$ cat src/rtl/seq_multiplier.sv
// Iterative N x N multiplier using radix-2 Booth recoding over N+1 steps.
// Handles signed or unsigned operands per operation; valid/ready on both sides.
module seq_multiplier #(
  parameter  int N  = 8,
  localparam int CW = $clog2(N+2)
) (
  input  logic           clk,
  input  logic           rst,
  input  logic           in_valid,
  output logic           in_ready,
  input  logic [N-1:0]   A,
  input  logic [N-1:0]   B,
  input  logic           is_signed,
  output logic           out_valid,
  input  logic           out_ready,
  output logic [2*N-1:0] P,
  output logic           busy
);

  typedef enum logic [1:0] {IDLE, CALC, DONE} state_t;

  state_t                state_q;
  logic signed [N:0]     mcand_q;
  logic signed [N+1:0]   acc_q;
  logic [N:0]            q_q;
  logic                  qm1_q;
  logic [CW-1:0]         cnt_q;
  logic [2*N-1:0]        p_q;

  logic signed [N:0]     a_ext, b_ext;
  logic signed [N+1:0]   mcand_w, sum_d;
  logic signed [2*N+3:0] sh_d;

  always_comb begin
    a_ext   = {is_signed & A[N-1], A};
    b_ext   = {is_signed & B[N-1], B};
    mcand_w = {mcand_q[N], mcand_q};
    // Booth pair {q0, q-1}: 01 add, 10 subtract, otherwise hold
    case ({q_q[0], qm1_q})
      2'b01:   sum_d = acc_q + mcand_w;
      2'b10:   sum_d = acc_q - mcand_w;
      default: sum_d = acc_q;
    endcase
    sh_d = $signed({sum_d, q_q, qm1_q}) >>> 1;
  end

  always_ff @(posedge clk or posedge rst) begin
    if (rst) begin
      state_q <= IDLE;
      mcand_q <= '0;
      acc_q   <= '0;
      q_q     <= '0;
      qm1_q   <= 1'b0;
      cnt_q   <= '0;
      p_q     <= '0;
    end else begin
      case (state_q)
        IDLE: begin
          if (in_valid) begin
            mcand_q <= a_ext;
            q_q     <= b_ext;
            acc_q   <= '0;
            qm1_q   <= 1'b0;
            cnt_q   <= CW'(N+1);
            state_q <= CALC;
          end
        end
        CALC: begin
          acc_q <= sh_d[2*N+3:N+2];
          q_q   <= sh_d[N+1:1];
          qm1_q <= sh_d[0];
          cnt_q <= cnt_q - CW'(1);
          // Final step: low 2N bits of the shifted {acc, q} are the product
          if (cnt_q == CW'(1)) begin
            p_q     <= sh_d[2*N:1];
            state_q <= DONE;
          end
        end
        DONE: begin
          if (out_ready) state_q <= IDLE;
        end
        default: state_q <= IDLE;
      endcase
    end
  end

  assign in_ready  = (state_q == IDLE);
  assign out_valid = (state_q == DONE);
  assign busy      = (state_q != IDLE);
  assign P         = p_q;

endmodule

$ cat config.mk
export PLATFORM = ihp-sg13g2
export DESIGN_NAME = seq_multiplier
export DESIGN_NICKNAME = d
export VERILOG_FILES = /design/src/rtl/seq_multiplier.sv
export SDC_FILE = /design/constraint.sdc
export NUM_CORES = 1
export LEC_CHECK = 0
export BUFFER_PORTS_ARGS = -buffer_cell sg13g2_buf_2
export CAP_MARGIN = 20
export CORE_ASPECT_RATIO = 1.1
export CORE_MARGIN = 18
export CORE_UTILIZATION = 62
export CTS_BUF_LIST = sg13g2_buf_16
export DETAILED_ROUTE_END_ITERATION = 7
export PLACE_DENSITY = 0.9
export SETUP_SLACK_MARGIN = 0.2
export SKIP_CTS_REPAIR_TIMING = 1
export SLEW_MARGIN = 20
export SYNTH_ARGS = -nofsm -noshare
export SYNTH_HDL_FRONTEND = slang
export SYNTH_SLANG_ARGS = --single-unit
$ cat constraint.sdc
create_clock -name clk -period 3.4 [get_ports clk]
set_input_delay 0.68 -clock clk [delete_from_list [all_inputs] [get_ports clk]]
set_output_delay 0.68 -clock clk [all_outputs]
set_load 0.05 [all_outputs]
# --- Word level (Yosys, flattened, before mapping) ---
# Index checks and enable logic that the tools add are counted.
op_classes:
  n_addsub: 3
  mul: 0
  div_mod_pow: 0
  n_lt_le_gt_ge: 0
  n_eq_ne: 8
  n_shift: 0
  n_mux: 13
  bitwise: 2
  n_reduce_logical: 7
op_table:
  columns: ["cell", "n"]
  rows:
  - ["$pmux 10 s2", 2]
  - ["$pmux 9 s2", 1]
  - ["$add 10x9->10", 1]
  - ["$mux 10", 1]
  - ["$sub 10x9->10", 1]
  - ["$mux 9", 1]
  - ["$pmux 4 s2", 1]
  - ["$mux 2", 3]
  - ["$pmux 2 s3", 1]
  - ["$reduce_and 2->1", 3]
  - ["$eq 2x1->1 const B", 2]
  - ["$eq 2x2->1 const B", 2]
  - ["$eq 4x1->1 const B", 1]
  - ["$mux 4", 1]
  - ["$ne 2x2->1 const B", 2]
  - ["$reduce_bool 2->1", 2]
  - ["$sub 4x1->4 const B", 1]
  - ["$reduce_and 3->1", 1]
  - ["$and 1x1->1", 2]
  - ["$logic_not 2->1", 1]
  - ["$ne 2x1->1 const B", 1]
  - ["$pmux 1 s2", 1]
  - ["$mux 1", 1]
word_totals:
  register_bits: 51
  latch_bits: 0
  ramBits: 0
  mem_bits_ro: 0
  in_bits: 21
  out_inout_bits: 19
  elab_cells: 40
  memories: 0

# --- Depth between registers and ports, before layout ---
# Gate-level depths: netlist of run 1.
logic_depth:
  ltp_word: 3
  ltp_mapped: 12
  ltp_nobuf: 10

# --- Least setup slack after synthesis of run 1 ---
# No wires, ideal clock.
synth_timing:
  kind: "register -> register"
  from: "register mcand_q[1]"
  to: "register acc_q[7]"
  setup_time_ns: 0.132
  t_arrival_ns: 1.540
  t_required_ns: 3.268
  path_slack_ns: 1.728
  path_stages_with_launch: 12
  n_path_buf: 1
  synth_period_minus_slack_ns: 1.672
  path_cell_list: "dfrbpq_1 buf_8 or4_1 nor3_2 nor2b_1 nor2_1 xnor2_1 a21oi_1 o21ai_1 nand2_2 mux2_1 nand4_1"
synth_between:
  elab_chain_cells: 3
  word_cells_on_any_way: 4
  cone_classes: "2 x add/sub; 2 x mux"
synth_lines:
  columns: ["item", "line", "text"]
  rows:
  - ["from (decl)", "23", "logic signed [N:0] mcand_q;"]
  - ["from (signal assigned)", "60", "mcand_q <= a_ext;"]
  - ["$sub 10x9->10 / $add 10x9->10 (equally long branches)", "41, 40", null]
  - ["$pmux 10 s2 *", "39", "case ({q_q[0], qm1_q})"]
  - ["$pmux 10 s2 *", "57", "case (state_q)"]
  - ["to (signal assigned)", "69", "acc_q <= sh_d[2*N+3:N+2];"]
  - ["to (decl)", "24", "logic signed [N+1:0] acc_q;"]
# Mark *: on every way between the ends. The rest lies on a longest branch, timed or not.
# A chain may end at the register's enable or synchronous reset.

# --- Worst setup path in the final report of run 1 ---
# Same ends and word-level chain as after synthesis.

==> impl_metrics.toml, run 1 <==
[global_routing]
grt_max_degree = 9
gr-total-overflow = 0
grt_pass1_vias = 2390
grt_use_total_pct = 8.514
antenna_found_initial = 0
grt_pass1_wl_um = 15200

[worst_setup_path]
reg2regPathDepth = 12
endpoint_kind = "flip-flop"
crit_type = "reg2reg"
cp_data_required_time_ns = 3.43
reg2reg_to = "acc_q[7]"
worstReg2RegStart = "mcand_q[1]"
r2r_slack_ns = 1.40
crit_start = "mcand_q[1]"
crit_path_max_fanout = 8
critical_path_arrival_ns = 2.03
critPathCapture = "acc_q[7]"
startpoint_type = "flip-flop"

[power]
ir_drop_v = 0.004029
p_per_area_mw_per_mm2 = 553.6
combinationalPowerShare_pct = 42.3
power.internal_mw = 2.135
p_switching_mw = 1.162
switching_share_pct = 35.24
p_leak_nw = 159.6
clkPwrFrac_pct = 17.1
seq_power_share_pct = 40.6

[sta]
finalHoldViolations = 0
finalSetupTns_ns = 0
max_slew.worst_pin.slew_ns = 0.3582
rsz0062_at_grt = "no"
period_minus_slack_ns = 1.997
skew_ns = 0.004844
max_slew_margin_pct = 85.71
setup_viol = 0
setup_ws_ns = 1.403
hold_ws_ns = 0.2804
fin_crit_sh_pct = 58.73
drv_fanout = 0
fmax_ghz = 0.5008
slew_viol_final = 0

[cts]
htreeDepth = 3
cts_sinks = 50
cts_max_path_buffers = 2
cts_made_buffers = 9
clkLatencyLatePin_ns = 0.16
cts-root-buf = "buf_16"
cts_tree = "built"
path_clk_slew_ns = 0.02

[logic_synthesis]
synth.most_common_cell = "dfrbpq_1"
synth-seq-area-share_pct = 48.15
synth_common_cells = "dfrbpq_1, nand2_1, o21ai_1"
ys_types = 33
yosysWarnings = 1
synth_top_area_share_pct = 48.15
synth-xor-area-share_pct = 5.707
ys_ff_latch = 50
synthFlopType = "dfrbpq_1"
synthTopCellsByArea = "dfrbpq_1, mux2_1, nand2_1"
synth_compound_area_share_pct = 14.54
yosys-mux-area-fraction_pct = 7.134
syn_area_per_cell_um2 = 16.36
synth_top_area_cell = "dfrbpq_1"
synth_area_mm2 = 0.005088
syn_nets = 332
synthSimpleGateAreaFrac_pct = 20.22
synthCells = 311
synth_comb_area_leader = "simple AND/OR/NAND/NOR gates"

[floorplan]
die_w_um = 122.4
row_count = 24
tap_cells = 0
initial_core_util_pct = 65.27
die_y_um = 131.0
io_pins = 40
core_mm2 = 0.007795
die_area_mm2 = 0.01603

[drt]
metal3_length_um = 3710
wire_per_inst_um = 25.26
firstDrtPassIters = 4
metal2_length_um = 5417
ant_nets = 0
vias = 2449
via_per_inst = 6.462
drcViolationCount = 0
drt-total-wl_um = 9575
routed-wl-metal4_um = 440
drt_iter0_drc = 166

[cells_and_area]
nFillCells = 326
nets = 396
register_area_mm2 = 0.002449
syn2layout_area_growth_pct = 17.08
antenna_cells = 0
drive_gt1_share_pct = 14.51
multiInputGateArea_mm2 = 0.002422

[run]
max_cap_viol_count = 0

[place]
preCtsSetupSlack_ns = 1.444
place_congestion = 0.5229
dp_hpwl_um = 7171
port_buffers = 39

[worst_hold_path]
hold_path_class = "reg2reg"
worstHoldPathCells = 2

[run_status]
status = "finished, final reports clean"
registers in the layout (all words and copies together), names as in the netlist:
| register | cells |
|---|---|
| acc_q | 9 |
| state_q | 2 |
| P | 16 |
| qm1_q | 1 |
| mcand_q | 9 |
| q_q | 9 |
| cnt_q | 4 |
worst min-delay path by stage:
stage,from,end
6_report,P[11],P[11]
5_1_grt,P[14],P[14]
4_1_cts,P[11],P[11]
3_5_place_dp,P[11],P[11]
3_3_place_gp,P[14],P[14]
2_1_floorplan,q_q[1],q_q[1]
cell usage in the layout, fill, tap and decap left out, drive strengths merged, types with 9 or more instances in the layout:
cell     n
a22oi   16
buf     76
inv     22
a21oi   20
xnor2   14
nand2   42
dfrbpq  50
mux2    20
nor2b    9
nor2    21
o21ai   31
worst max-delay path, stage by stage (launching register included):
cell and delay [ns]:
dfrbpq_1 0.19, buf_1 0.16, buf_1 0.19, or2_1 0.11
a221oi_1 0.07, a21o_1 0.15, or4_1 0.23, nand4_1 0.07
nand3_1 0.19, o21ai_1 0.15, nand2_2 0.10, mux2_1 0.15
nand4_1 0.10
kinds of logic after synthesis:
kind of cell / count (synthesis)
muxes: 20
buffers and inverters: 30
AOI/OAI and AO/OA: 74
and+or+nand+nor: 117
xor gates and xnor gates: 20
DFF: 50
cell type report:
type | instances | area share, %
sequential | 50 | 41.12
multi-input combinational | 231 | 40.66
timing repair buffer | 67 | 9.351
clock buffer | 9 | 6.853
inverter | 16 | 1.462
clock inverter | 6 | 0.5483
power by group through the flow:
stage                     sequential, mW  combinational, mW  clock [mW]
final                               1.34               1.39       0.564
after global routing                1.37               1.52       0.592
after CTS                           1.34               1.38       0.570
after detailed placement            1.34               1.36           0
after global placement              1.33               1.30           0
after floorplan                     1.43              0.960           0
stage by stage:
step / util [%] / std cells / instance area, um2 / power (mW)
5_1_grt: 76.42 / 379 / 5957 / 3.480
2_1_floorplan: - / 311 / 5088 / 2.387
3_5_place_dp: 70.76 / 364 / 5516 / 2.699
3_3_place_gp: 70.76 / 364 / 5516 / 2.634
4_1_cts: 76.42 / 379 / 5957 / 3.290
6_report: 76.42 / 379 / 5957 / 3.298
routing by layer:
| layer | GRT usage, % | share of wire, % | vias to the layer above |
|---|---|---|---|
| Metal2 | 23.36 | 57 | 1098 |
| Metal5 | 0 | 0.063 | - |
| Metal1 | - | - | 1263 |
| Metal4 | 0.1404 | 4.6 | 2 |
| Metal3 | 11.62 | 39 | 86 |
(Power assumes the default switching activity.)
==> run 2, diff against run 1 <==
CORE_UTILIZATION = 52   (was 62)
PLACE_DENSITY = 0.8   (was 0.9)
clock period = 1.75 ns   (was 3.4 ns; I/O delays follow)
==> run 2 against run 1 <==
Effect of this change:
- the run now ends with setup timing unresolved
- via count rose by 6.8%
- sequential share of layout area fell by 2.5 points
- worst hold slack improved by 0.0026 ns
- critical path depth fell by 1
- critical path type unchanged
- critical endpoint is now P[15]
==> impl_metrics.toml, run 2 (synthesized netlist as in run 1, its figures left out) <==
[drt]
ant_nets = 0
vias = 2616
drt_iter0_drc = 153
via_per_inst = 6.319
firstDrtPassIters = 4
drcViolationCount = 0
wire_per_inst_um = 24.75
drt-total-wl_um = 10250

[cells_and_area]
antenna_cells = 0
layout_commonest_cell = "buf_2"
finalNonFillerCells = 414
layout_common_cells = "buf_2, dfrbpq_1, buf_1, nand2_1, o21ai_1"
drive_gt1_share_pct = 20.29
nFillCells = 441
nets = 430
final_area_mm2 = 0.006359
syn2layout_area_growth_pct = 25.00
largest_register_ff_count = 16

[global_routing]
grt_use_total_pct = 7.671
grt_pass1_vias = 2511
antenna_found_initial = 0
gr-total-overflow = 0
grt_max_degree = 9
grt_pass1_wl_um = 15910

[sta]
setup_viol = 5
finalSetupTns_ns = -0.09047
fmax_ghz = 0.5609
drv_fanout = 0
max_slew_margin_pct = 83.72
fin_crit_sh_pct = 101.9
skew_ns = 0.001877
max_slew.worst_pin.slew_ns = 0.4081
finalHoldViolations = 0
setup_ws_ns = -0.03284
rsz0062_at_grt = "yes"
period_minus_slack_ns = 1.783
slew_viol_final = 0

[power]
combinationalPowerShare_pct = 46.1
ir_drop_v = 0.01507
p_switching_mw = 2.416
p_leak_nw = 250.4
clkPwrFrac_pct = 15.9
p_per_area_mw_per_mm2 = 1085
p_total_mw = 6.898
switching_share_pct = 35.02
seq_power_share_pct = 38.0
power.internal_mw = 4.482

[worst_setup_path]
worstReg2RegStart = "qm1_q"
reg2regPathDepth = 11
critical_path_arrival_ns = 1.81
startpoint_type = "flip-flop"
crit_chain = "nand2b_2 > mux2_1 > a221oi_1 > or4_1 > nand4_1 > nand3_1 > buf_4 > a21o_1 > nand3_1 > xor2_1 > o21ai_1"
crit_cells = 11
cp_data_required_time_ns = 1.78
cpMostUsedCell = "nand3_1"
crit_family = "simple AND/OR/NAND/NOR gates"
crit_type = "reg2reg"
slowest_delay_ns = 0.24
path_buf_inv = 1
endpoint_kind = "flip-flop"
r2r_slack_ns = -0.03
reg2reg_to = "P[15]"
crit_path_max_fanout = 7
critPathSlowestCell = "a221oi_1"

[cts]
cts_made_buffers = 9
cts-root-buf = "buf_16"
path_clk_slew_ns = 0.02
htreeDepth = 3
cts_max_path_buffers = 2
clkLatencyLatePin_ns = 0.16
cts_sinks = 50
cts_tree = "built"

[run]
max_cap_viol_count = 0

[place]
place_congestion = 0.5498
placed_cell_area_mm2 = 0.005674
dp_hpwl_um = 7564
port_buffers = 39
preCtsSetupSlack_ns = -0.03353
dp.cells = 378

[run_status]
failed_checks = "setup timing"
status = "finished with violations"

[worst_hold_path]
hold_start = "P[8]"
hold_path_class = "reg2reg"
worstHoldPathCells = 2
hold_end = "P[8]"

[floorplan]
die_y_um = 139.7
die_w_um = 130.3
core_mm2 = 0.009553
io_pins = 40
row_count = 27
initial_core_util_pct = 53.26
die_area_mm2 = 0.01821
tap_cells = 0
==> run 2: cell count changes in the layout (fill, tap and decap cells not counted), moves of 2 or more <==
cell,before,now
buf_2,39,49
dfrbpq_2,0,4
nor3_1,5,3
buf_4,0,3
dfrbpq_1,50,46
nor3_2,2,4
nor2_2,1,3
buf_1,28,45
buf_8,0,4
nor2_1,20,18
==> run 2: worst register-to-register path, stage by stage, from the launching register on <==
cell and delay (ns):
dfrbpq_2 0.18, nand2b_2 0.17, mux2_1 0.16, a221oi_1 0.24
or4_1 0.17, nand4_1 0.12, nand3_1 0.06, buf_4 0.10
a21o_1 0.08, nand3_1 0.13, xor2_1 0.15, o21ai_1 0.10
==> run 2: worst max-delay path by stage <==
stage,start,end,slack (ns)
2_1_floorplan,mcand_q[1],acc_q[7],0.13
5_1_grt,qm1_q,P[15],-0.14
6_report,qm1_q,P[15],-0.03
4_1_cts,mcand_q[2],acc_q[6],-0.11
3_3_place_gp,mcand_q[1],P[14],0.04
3_5_place_dp,mcand_q[1],P[14],-0.03
==> run 2: layer usage <==
layer	up-vias	routed length, um	track usage, %
Metal2	1186	5686	21.98
Metal3	103	3914	10.17
Metal4	0	647	0.2623
Metal5	-	0	0
Metal1	1327	-	-
==> run 2: metrics by stage <==
step                      utilization (%)  hold WS, ns
after floorplan                         -       0.2729
after global placement              59.39       0.2732
after detailed placement            59.39       0.2766
after CTS                           64.06       0.2843
after global routing                66.57       0.3032
final                               66.57       0.2829
==> run 2: layout make-up <==
class | instances | area [um2] | share of cell area [%]
Multi-Input combinational cell | 231 | 2459 | 38.66
Inverter | 16 | 88.91 | 1.398
Timing Repair Buffer | 101 | 909.0 | 14.29
Clock buffer | 9 | 408.2 | 6.419
Sequential cell | 50 | 2457 | 38.63
Clock inverter | 7 | 38.10 | 0.5991
==> run 2: power groups by stage <==
stage               sequential (mW)  combinational [mW]  clock [mW]
finish                         2.62                3.18        1.10
floorplan                      2.78                1.88           0
detailed placement             2.62                2.78           0
CTS                            2.62                2.82        1.11
global placement               2.60                2.69           0
global route                   2.67                3.45        1.16
==> run 3, diff against run 2 <==
clock period = 1.58 ns   (was 1.75 ns; I/O delays follow)
==> run 3 against run 2 <==
Effect of this change:
- first-iteration DRC count up 14%
- critical path depth unchanged
- cell area up 2.2%
- clock-buffer cell count unchanged
- core utilization up 1.5 points
- via count up 2.4%
- the flow still finishes with violations (setup timing)
- critical path type unchanged
==> impl_metrics.toml, run 3 (synthesized netlist as in run 1, its figures left out) <==
[power]
p_per_area_mw_per_mm2 = 1182
p_leak_nw = 242.7
p_total_mw = 7.679
ir_drop_v = 0.01052

[sta]
fin_crit_sh_pct = 111.9
max_slew.worst_pin.slew_ns = 0.3886
max_slew_margin_pct = 84.50
hold_ws_ns = 0.2881
period_minus_slack_ns = 1.768
finalHoldViolations = 0
rsz0062_at_grt = "yes"
slew_viol_final = 0
finalSetupTns_ns = -1.197
fmax_ghz = 0.5655
setup_viol = 10
setup_ws_ns = -0.1884
skew_ns = 0.005487
drv_fanout = 0

[cells_and_area]
final_area_mm2 = 0.006499
drive_gt1_share_pct = 20.65
nets = 448
finalNonFillerCells = 431
utilization_pct = 68.03
largest_register_ff_count = 16
syn2layout_area_growth_pct = 27.75
antenna_cells = 0
layout_commonest_cell = "buf_1"
layout_common_cells = "buf_1, buf_2, dfrbpq_1, nand2_1, o21ai_1"
nFillCells = 436

[worst_hold_path]
hold_end = "P[12]"
worstHoldPathCells = 2
hold_path_class = "reg2reg"
hold_start = "P[12]"

[floorplan]
initial_core_util_pct = 53.26
io_pins = 40
die_y_um = 139.7
tap_cells = 0
die_w_um = 130.3
die_area_mm2 = 0.01821
core_mm2 = 0.009553
row_count = 27

[worst_setup_path]
r2r_slack_ns = -0.19
crit_type = "reg2reg"
critPathSlowestCell = "or4_1"
reg2reg_to = "acc_q[5]"
slowest_delay_ns = 0.27
startpoint_type = "flip-flop"
crit_path_max_fanout = 4
reg2regPathDepth = 11
crit_chain = "or4_1 > o21ai_1 > xor2_1 > a21oi_2 > a21oi_2 > nand3_1 > buf_4 > xor2_1 > nor2_1 > xnor2_1 > o21ai_1"
worstReg2RegStart = "mcand_q[0]"
cp_data_required_time_ns = 1.60
critical_path_arrival_ns = 1.79
endpoint_kind = "flip-flop"

[drt]
firstDrtPassIters = 4
routed-wl-metal4_um = 484
drcViolationCount = 0
via_per_inst = 6.218
wire_per_inst_um = 24.26
drt-total-wl_um = 10460
metal3_length_um = 3895
drt_iter0_drc = 175
vias = 2680
metal2_length_um = 6077
ant_nets = 0

[cts]
clkLatencyLatePin_ns = 0.16
cts_max_path_buffers = 2
cts_sinks = 50
cts_made_buffers = 9
path_clk_slew_ns = 0.02
cts-root-buf = "buf_16"
cts_tree = "built"
htreeDepth = 3

[global_routing]
grt_use_total_pct = 7.716
grt_pass1_vias = 2510
grt_max_degree = 9
grt_pass1_wl_um = 15950
antenna_found_initial = 0
gr-total-overflow = 0

[place]
placed_cell_area_mm2 = 0.005846
place_congestion = 0.5060
port_buffers = 39
dp_hpwl_um = 7727
preCtsSetupSlack_ns = -0.1681
dp.cells = 403

[run]
max_cap_viol_count = 0

[run_status]
failed_checks = "setup timing"
status = "finished with violations"
## run 3: worst max path at each step
stage | startpoint | depth (start not counted) | to
floorplan | mcand_q[1] | 11 | acc_q[7]
global placement | qm1_q | 10 | P[15]
detailed placement | mcand_q[1] | 12 | acc_q[5]
CTS | mcand_q[1] | 12 | acc_q[5]
global route | mcand_q[0] | 11 | acc_q[5]
finish | mcand_q[0] | 11 | acc_q[5]
## run 3: worst max-delay path, delay by kind of cell, from the launching register on
kind                   cells  cell delay, ns
XOR/XNOR                   3            0.42
AND/OR/NAND/NOR            3            0.44
buffers and inverters      1            0.10
AO/OA/AOI/OAI              4            0.50
flip-flops                 1            0.18
## run 3: power breakdown
| part | total (mW) | switching (mW) | internal, mW |
|---|---|---|---|
| Combinational | 3.56 | 1.98 | 1.58 |
| Sequential | 2.90 | 0.334 | 2.57 |
| Clock | 1.21 | 0.375 | 0.839 |
| Total | 7.68 | 2.69 | 4.99 |
## run 3: cell type report
type	count	area, um2	share of cell area [%]
clock inverter	6	32.66	0.5025
multi-input combinational	231	2497	38.41
sequential	50	2459	37.83
inverter	16	90.72	1.396
timing repair buffer	119	1012	15.58
clock buffer	9	408.2	6.281
## run 3: routing by layer
metal	global-route usage, %	part of all wire, %	vias up
Metal2	22.69	58	1234
Metal4	0.07870	4.6	0
Metal3	9.943	37	83
Metal1	-	-	1363
Metal5	0	0	-
